`src/rtl/shift_add_mult8.sv`:
```
// Sequential unsigned W x W shift-and-add multiplier with valid/ready handshakes.
// Uses one external ripple-carry adder pass per multiplier bit (W cycles per product).
module shift_add_mult8 #(
  parameter int W = 8
) (
  input  logic           clk,
  input  logic           rst,
  input  logic           in_valid,
  output logic           in_ready,
  input  logic [W-1:0]   in_a,
  input  logic [W-1:0]   in_b,
  output logic           out_valid,
  input  logic           out_ready,
  output logic [2*W-1:0] out_p,
  output logic [W-1:0]   add_a,
  output logic [W-1:0]   add_b,
  output logic           add_cin,
  input  logic [W-1:0]   add_s,
  input  logic           add_cout
);

  localparam int CW = $clog2(W) + 1;

  typedef enum logic [1:0] {
    IDLE,
    RUN,
    DONE
  } state_t;

  state_t        r_state;
  state_t        w_next;
  logic [W-1:0]  r_m;
  logic [W-1:0]  r_acc_hi;
  logic [W-1:0]  r_q;
  logic [CW-1:0] r_count;
  logic          w_accept;
  logic          w_last;

  assign w_accept = in_valid && in_ready;
  assign w_last   = (r_count == CW'(W - 1));

  // NOTE: every combinational output gets a default first so no path infers a latch.
  always_comb begin
    w_next    = r_state;
    in_ready  = 1'b0;
    out_valid = 1'b0;
    out_p     = '0;
    add_a     = '0;
    add_b     = '0;
    add_cin   = 1'b0;
    case (r_state)
      IDLE: begin
        in_ready = 1'b1;
        if (w_accept) w_next = RUN;
      end
      RUN: begin
        add_a = r_acc_hi;
        add_b = r_q[0] ? r_m : '0;
        if (w_last) w_next = DONE;
      end
      DONE: begin
        // Product is only visible here, so an abandoned run never leaks a partial result.
        out_valid = 1'b1;
        out_p     = {r_acc_hi, r_q};
        if (out_ready) w_next = IDLE;
      end
      default: w_next = IDLE;
    endcase
  end

  // NOTE: sequential state uses non-blocking assignments so all registers update together.
  always_ff @(posedge clk or posedge rst) begin
    if (rst) begin
      r_state  <= IDLE;
      r_m      <= '0;
      r_acc_hi <= '0;
      r_q      <= '0;
      r_count  <= '0;
    end else begin
      r_state <= w_next;
      case (r_state)
        IDLE: begin
          if (w_accept) begin
            r_m      <= in_a;
            r_q      <= in_b;
            r_acc_hi <= '0;
            r_count  <= '0;
          end
        end
        RUN: begin
          // Adder carry-out becomes the accumulator MSB; the consumed multiplier bit drops off.
          {r_acc_hi, r_q} <= {add_cout, add_s, r_q[W-1:1]};
          r_count         <= r_count + CW'(1);
        end
        default: ;
      endcase
    end
  end

endmodule

```
`config.mk`:
```
export PLATFORM = asap7
export DESIGN_NAME = shift_add_mult8
export DESIGN_NICKNAME = d
export VERILOG_FILES = /design/src/rtl/shift_add_mult8.sv
export SDC_FILE = /design/constraint.sdc
export NUM_CORES = 1
export LEC_CHECK = 0
export BUFFER_PORTS_ARGS = -buffer_cell BUFx2_ASAP7_75t_R
export CAP_MARGIN = 5
export CORE_AREA = 1 1 8.6 8.8
export CORNER = BC
export CTS_BUF_LIST = BUFx16f_ASAP7_75t_R
export DETAILED_ROUTE_END_ITERATION = 7
export DIE_AREA = 0 0 9.6 9.8
export HOLD_SLACK_MARGIN = 6.0
export PLACE_DENSITY = 0.71
export SETUP_SLACK_MARGIN = 40.0
export SLEW_MARGIN = 20
export SYNTH_ARGS = -nofsm -noshare
export SYNTH_HDL_FRONTEND = slang
export SYNTH_SLANG_ARGS = --single-unit
```
`constraint.sdc`:
```
# times in ps, capacitances in fF
create_clock -name clk -period 210 [get_ports clk]
set_input_delay 42 -clock clk [delete_from_list [all_inputs] [get_ports clk]]
set_output_delay 42 -clock clk [all_outputs]
set_load 2 [all_outputs]
```
== Yosys cells after proc, flatten, opt, wreduce, memory -nomap -nowiden ==
Index checks and enable logic that the tools add are counted.
Operators by class
  add/sub/neg operators: 1
  equal/unequal tests: 6
  muxes and demuxes: 16
  reduce and logical (&&, ||, !) cells: 6
Operators by type and width (number)
  $mux W8: 5
  $pmux W8 S2: 2
  $mux W16: 1
  $pmux W4 S2: 1
  $mux W2: 3
  $ne A2 B2 Y1 const B: 3
  $pmux W2 S3: 1
  $add A4 B1 Y4 const B: 1
  $eq A4 B3 Y1 const B: 1
  $mux W4: 1
  $reduce_and A2 Y1: 2
  $reduce_and A3 Y1: 1
  $eq A2 B1 Y1 const B: 1
  $eq A2 B2 Y1 const B: 1
  $logic_not A2 Y1: 1
  $mux W1: 2
  $reduce_bool A2 Y1: 1
  $logic_and A1 B1 Y1: 1
Storage, ports and cells
  flip-flop bits (word level): 30
  logic and storage cells: 34
  input port bits: 29
  output and inout port bits: 35

== Logic depth before layout (Yosys ltp) ==
  word-level depth: 5
  depth in mapped cells: 6
  depth with buffers taken out: 4

== Worst setup path before layout ==
OpenSTA, ideal clock, no wires.
  path kind: register to output
  from: register r_state[1]
  to: output port add_b[0]
  path buffers: 3
  cell stages (with the launch flop): 7
  arrival time: 132.4 ps
  slack: 35.6 ps
  data required time: 168.0 ps
  path through: DFFASRHQNx1 BUFx6f INVx4 BUFx6f OR3x1 BUFx6f NOR2x1
Between the ends
  cells in the longest elaborated chain, start to end: 2
RTL lines
  start, declared: line 30  | state_t r_state;
  start signal, assigned: line 80  | r_state <= w_next;
  $eq A2 B1 Y1: line 51  | case (r_state)
  $mux W8: line 51
  end, declared: line 16  | output logic [W-1:0] add_b,
Every way passes these cells.

== Worst setup path after layout ==
  from: register r_state[0]
  to: output port add_b[4]
Same word-level chain as after synthesis.

==> flow_summary.toml <==
[status]
outcome = "complete, no violations"

[detailed_routing]
drtIter0Drc = 29
viasPerCell = 5.92
vias = 2029
drtAntennaViolNets = 0
drt-total-wl_um = 556
wire_per_inst_um = 1.62
drc = 0
dr.pass1.iters = 3

[sta]
drv_slew = 0
max_freq_mhz = 4940
hold_violations = 0
period_needed_ps = 202
relSlewSlack_pct = 75.5
period_share_pct = 96.4
fin_tns_setup_ps = 0
worst_pin_slew_ps = 78.4
rsz0062_at_grt = "yes"
setup_violations = 0
clock_skew_ps = 1.41

[global_routing]
grt_usage_pct = 7.31
use_m4_pct = 3.31
grt_overflow_total = 0
grt_max_degree = 31
m3_usage_pct = 13.8
grtUsagem2_pct = 14.5
grt_pass1_wl_um = 866
grt_pass1_vias = 1914
busiest_layer = "M2"

[synth]
ys_warn_count = 1
synth_seq_cells = 30
ys_async_sr_fraction_pct = 100
synth_flop_cell = "DFFASRHQNx1"
syn_area_per_cell_um2 = 0.146
synth_area_um2 = 24.7
ys_seq_area_share_pct = 46.0
synthesis.instances = 169
yosys.cell_types.count = 25

[pwr]
leakage_nw = 20.7
ir_drop_uv = 10500
p_per_area_nw_per_um2 = 48300

[floorplan]
num_rows = 28
ios = 64
fp.coreArea_um2 = 57.2
die_h_um = 9.80
start_util_pct = 43.3
fp.dieW_um = 9.60
dieArea_um2 = 94.1

[clock_tree]
clk_path_buf_depth = 2
hold_buffers = 0
numCtsBuffers = 5
cts_sinks = 30
clk_latency_ps = 30
cts_tree = "built"
cts_htree_levels = 2
clk_pin_slew_ps = 7
cts_root_buffer = "BUFx16f"

[final_layout]
synthToLayoutAreaGrowth_pct = 46.3
fillers = 299
diodes = 0
multi_input_area_um2 = 10.9
drive_above_1_share_pct = 45.6
final_net_count = 315
area.sequential_um2 = 11.4
stdcell_area_um2 = 36.2

[place]
gp_congestion = 0.518
dpl-instance-area_um2 = 31.0
dpl.hpwl_um = 378
io_buffer_count = 62

[hold_path]
holdCritPathClass = "in2reg"
min_delay_path_depth = 2
hold_end = "r_state[1]"
min_from = "out_ready"

[worst_setup_path]
cp_max_fo = 8
critPathArrivalTime_ps = 160
crit-reg2reg-launch = "r_state[1]"
reg2reg_slack_ps = 30
r2r_end = "r_count[1]"
criticalPathCategory = "reg2out"
startpoint_type = "flop"
critPathCaptureType = "output port"
worstRegToRegCells = 8
crit_required_ps = 168

[flow_run]
maxCapViolations = 0
[routing by layer]
layer  share of wire, %  routed length [um]
M2                   32                 176
M3                   48                 267
M4                   12                  65
M5                  8.1                  45
M6                    0                   0
M7                    0                   0
[worst max-delay path: stages (launching register included)]
cell,delay (ps)
DFFASRHQNx1,43
BUFx6f,19
OR3x2,38
NOR2x1,11
BUFx3,15
[through the flow]
stage               hold WS, ps  util (%)  worst slack [ps]  instances  total power, mW
floorplan                  36.9         -              35.6        198             1.14
global placement           43.7      54.3              20.0        310             1.22
detailed placement         43.6      54.3              16.4        310             1.23
CTS                        16.8      62.0              11.9        338             1.71
global route               16.0      63.3              3.28        343             1.80
finish                     17.4      63.3              7.58        343             1.75
[flip-flops by register name, summed over array words and instances (netlist names)]
| signal | cells |
|---|---|
| r_count | 4 |
| r_acc_hi | 8 |
| r_m | 8 |
| r_state | 2 |
| r_q | 8 |
[synth_stat cells, types with 2 or more instances]
master | number | share of area (%)
AND2x4 | 2 | 1.2
INVx1 | 19 | 3.4
OA21x2 | 12 | 4.9
OAI21x1 | 3 | 1.4
DFFASRHQNx1 | 30 | 46
NAND2x1 | 9 | 3.2
BUFx2 | 3 | 0.88
NOR2x1 | 17 | 6.0
BUFx6f | 6 | 3.5
AO32x1 | 9 | 4.2
OA211x2 | 7 | 3.3
AOI21x1 | 7 | 3.3
AO21x1 | 3 | 1.1
OR3x1 | 10 | 3.5
NAND2x2 | 4 | 2.4
AND3x1 | 18 | 6.4
BUFx12f | 2 | 2.1
[repair_timing]
item	CTS	global route
pin swaps	14	14
cloned	4	0
gates resized for setup	34	11
setup endpoints to repair	54	62
setup buffers	16	5
[power by group]
part / total [mW] / internal [mW] / switching, mW
logic: 0.951 / 0.519 / 0.432
registers: 0.481 / 0.383 / 0.0978
clock network: 0.315 / 0.220 / 0.0951
[layout by cell type (no fill, tap or decap), types with 2 or more instances in the layout]
cell type    instances
NAND2x2              6
TIEHIx1             30
BUFx2               41
INVx2                2
DFFASRHQNx1         30
BUFx6f              12
AND2x4               3
NOR2x1              17
AOI21x1              7
BUFx4f               2
BUFx16f              5
NAND2x1              8
OAI21x1              3
AO32x1               9
AND3x1              18
AO21x1               3
OR3x1                9
OA211x2              7
INVx1               20
OA21x2              12
BUFx3               36
[cell families after synthesis]
logic type | count (synthesis) | synth area share [%]
simple gates | 62 | 23.8
flops | 30 | 46.0
other cells | 2 | 0.354
compound gates | 42 | 18.9
buf+inv | 33 | 11.0
[layout make-up]
class,count,area share (%)
repair buffers,91,22.4
multi-input cells,106,30.2
tie cells,31,3.75
well taps,56,4.51
flip-flops and latches,30,31.4
inverters,21,2.82
clock inverters,3,0.443
clock buffers,5,4.43
[how the worst max path moves through the flow]
stage                           from    endpoint  slack, ps  cells after the start
after floorplan           r_state[1]    add_b[0]         36                      6
after global placement    r_state[0]    add_b[4]         20                      3
after detailed placement  r_state[0]  r_count[1]         16                      5
after CTS                 r_state[0]    add_b[5]         12                      4
after global routing      r_state[0]    add_b[1]          3                      4
final                     r_state[0]    add_b[4]          8                      4
Power figures use the tool's default switching activity.
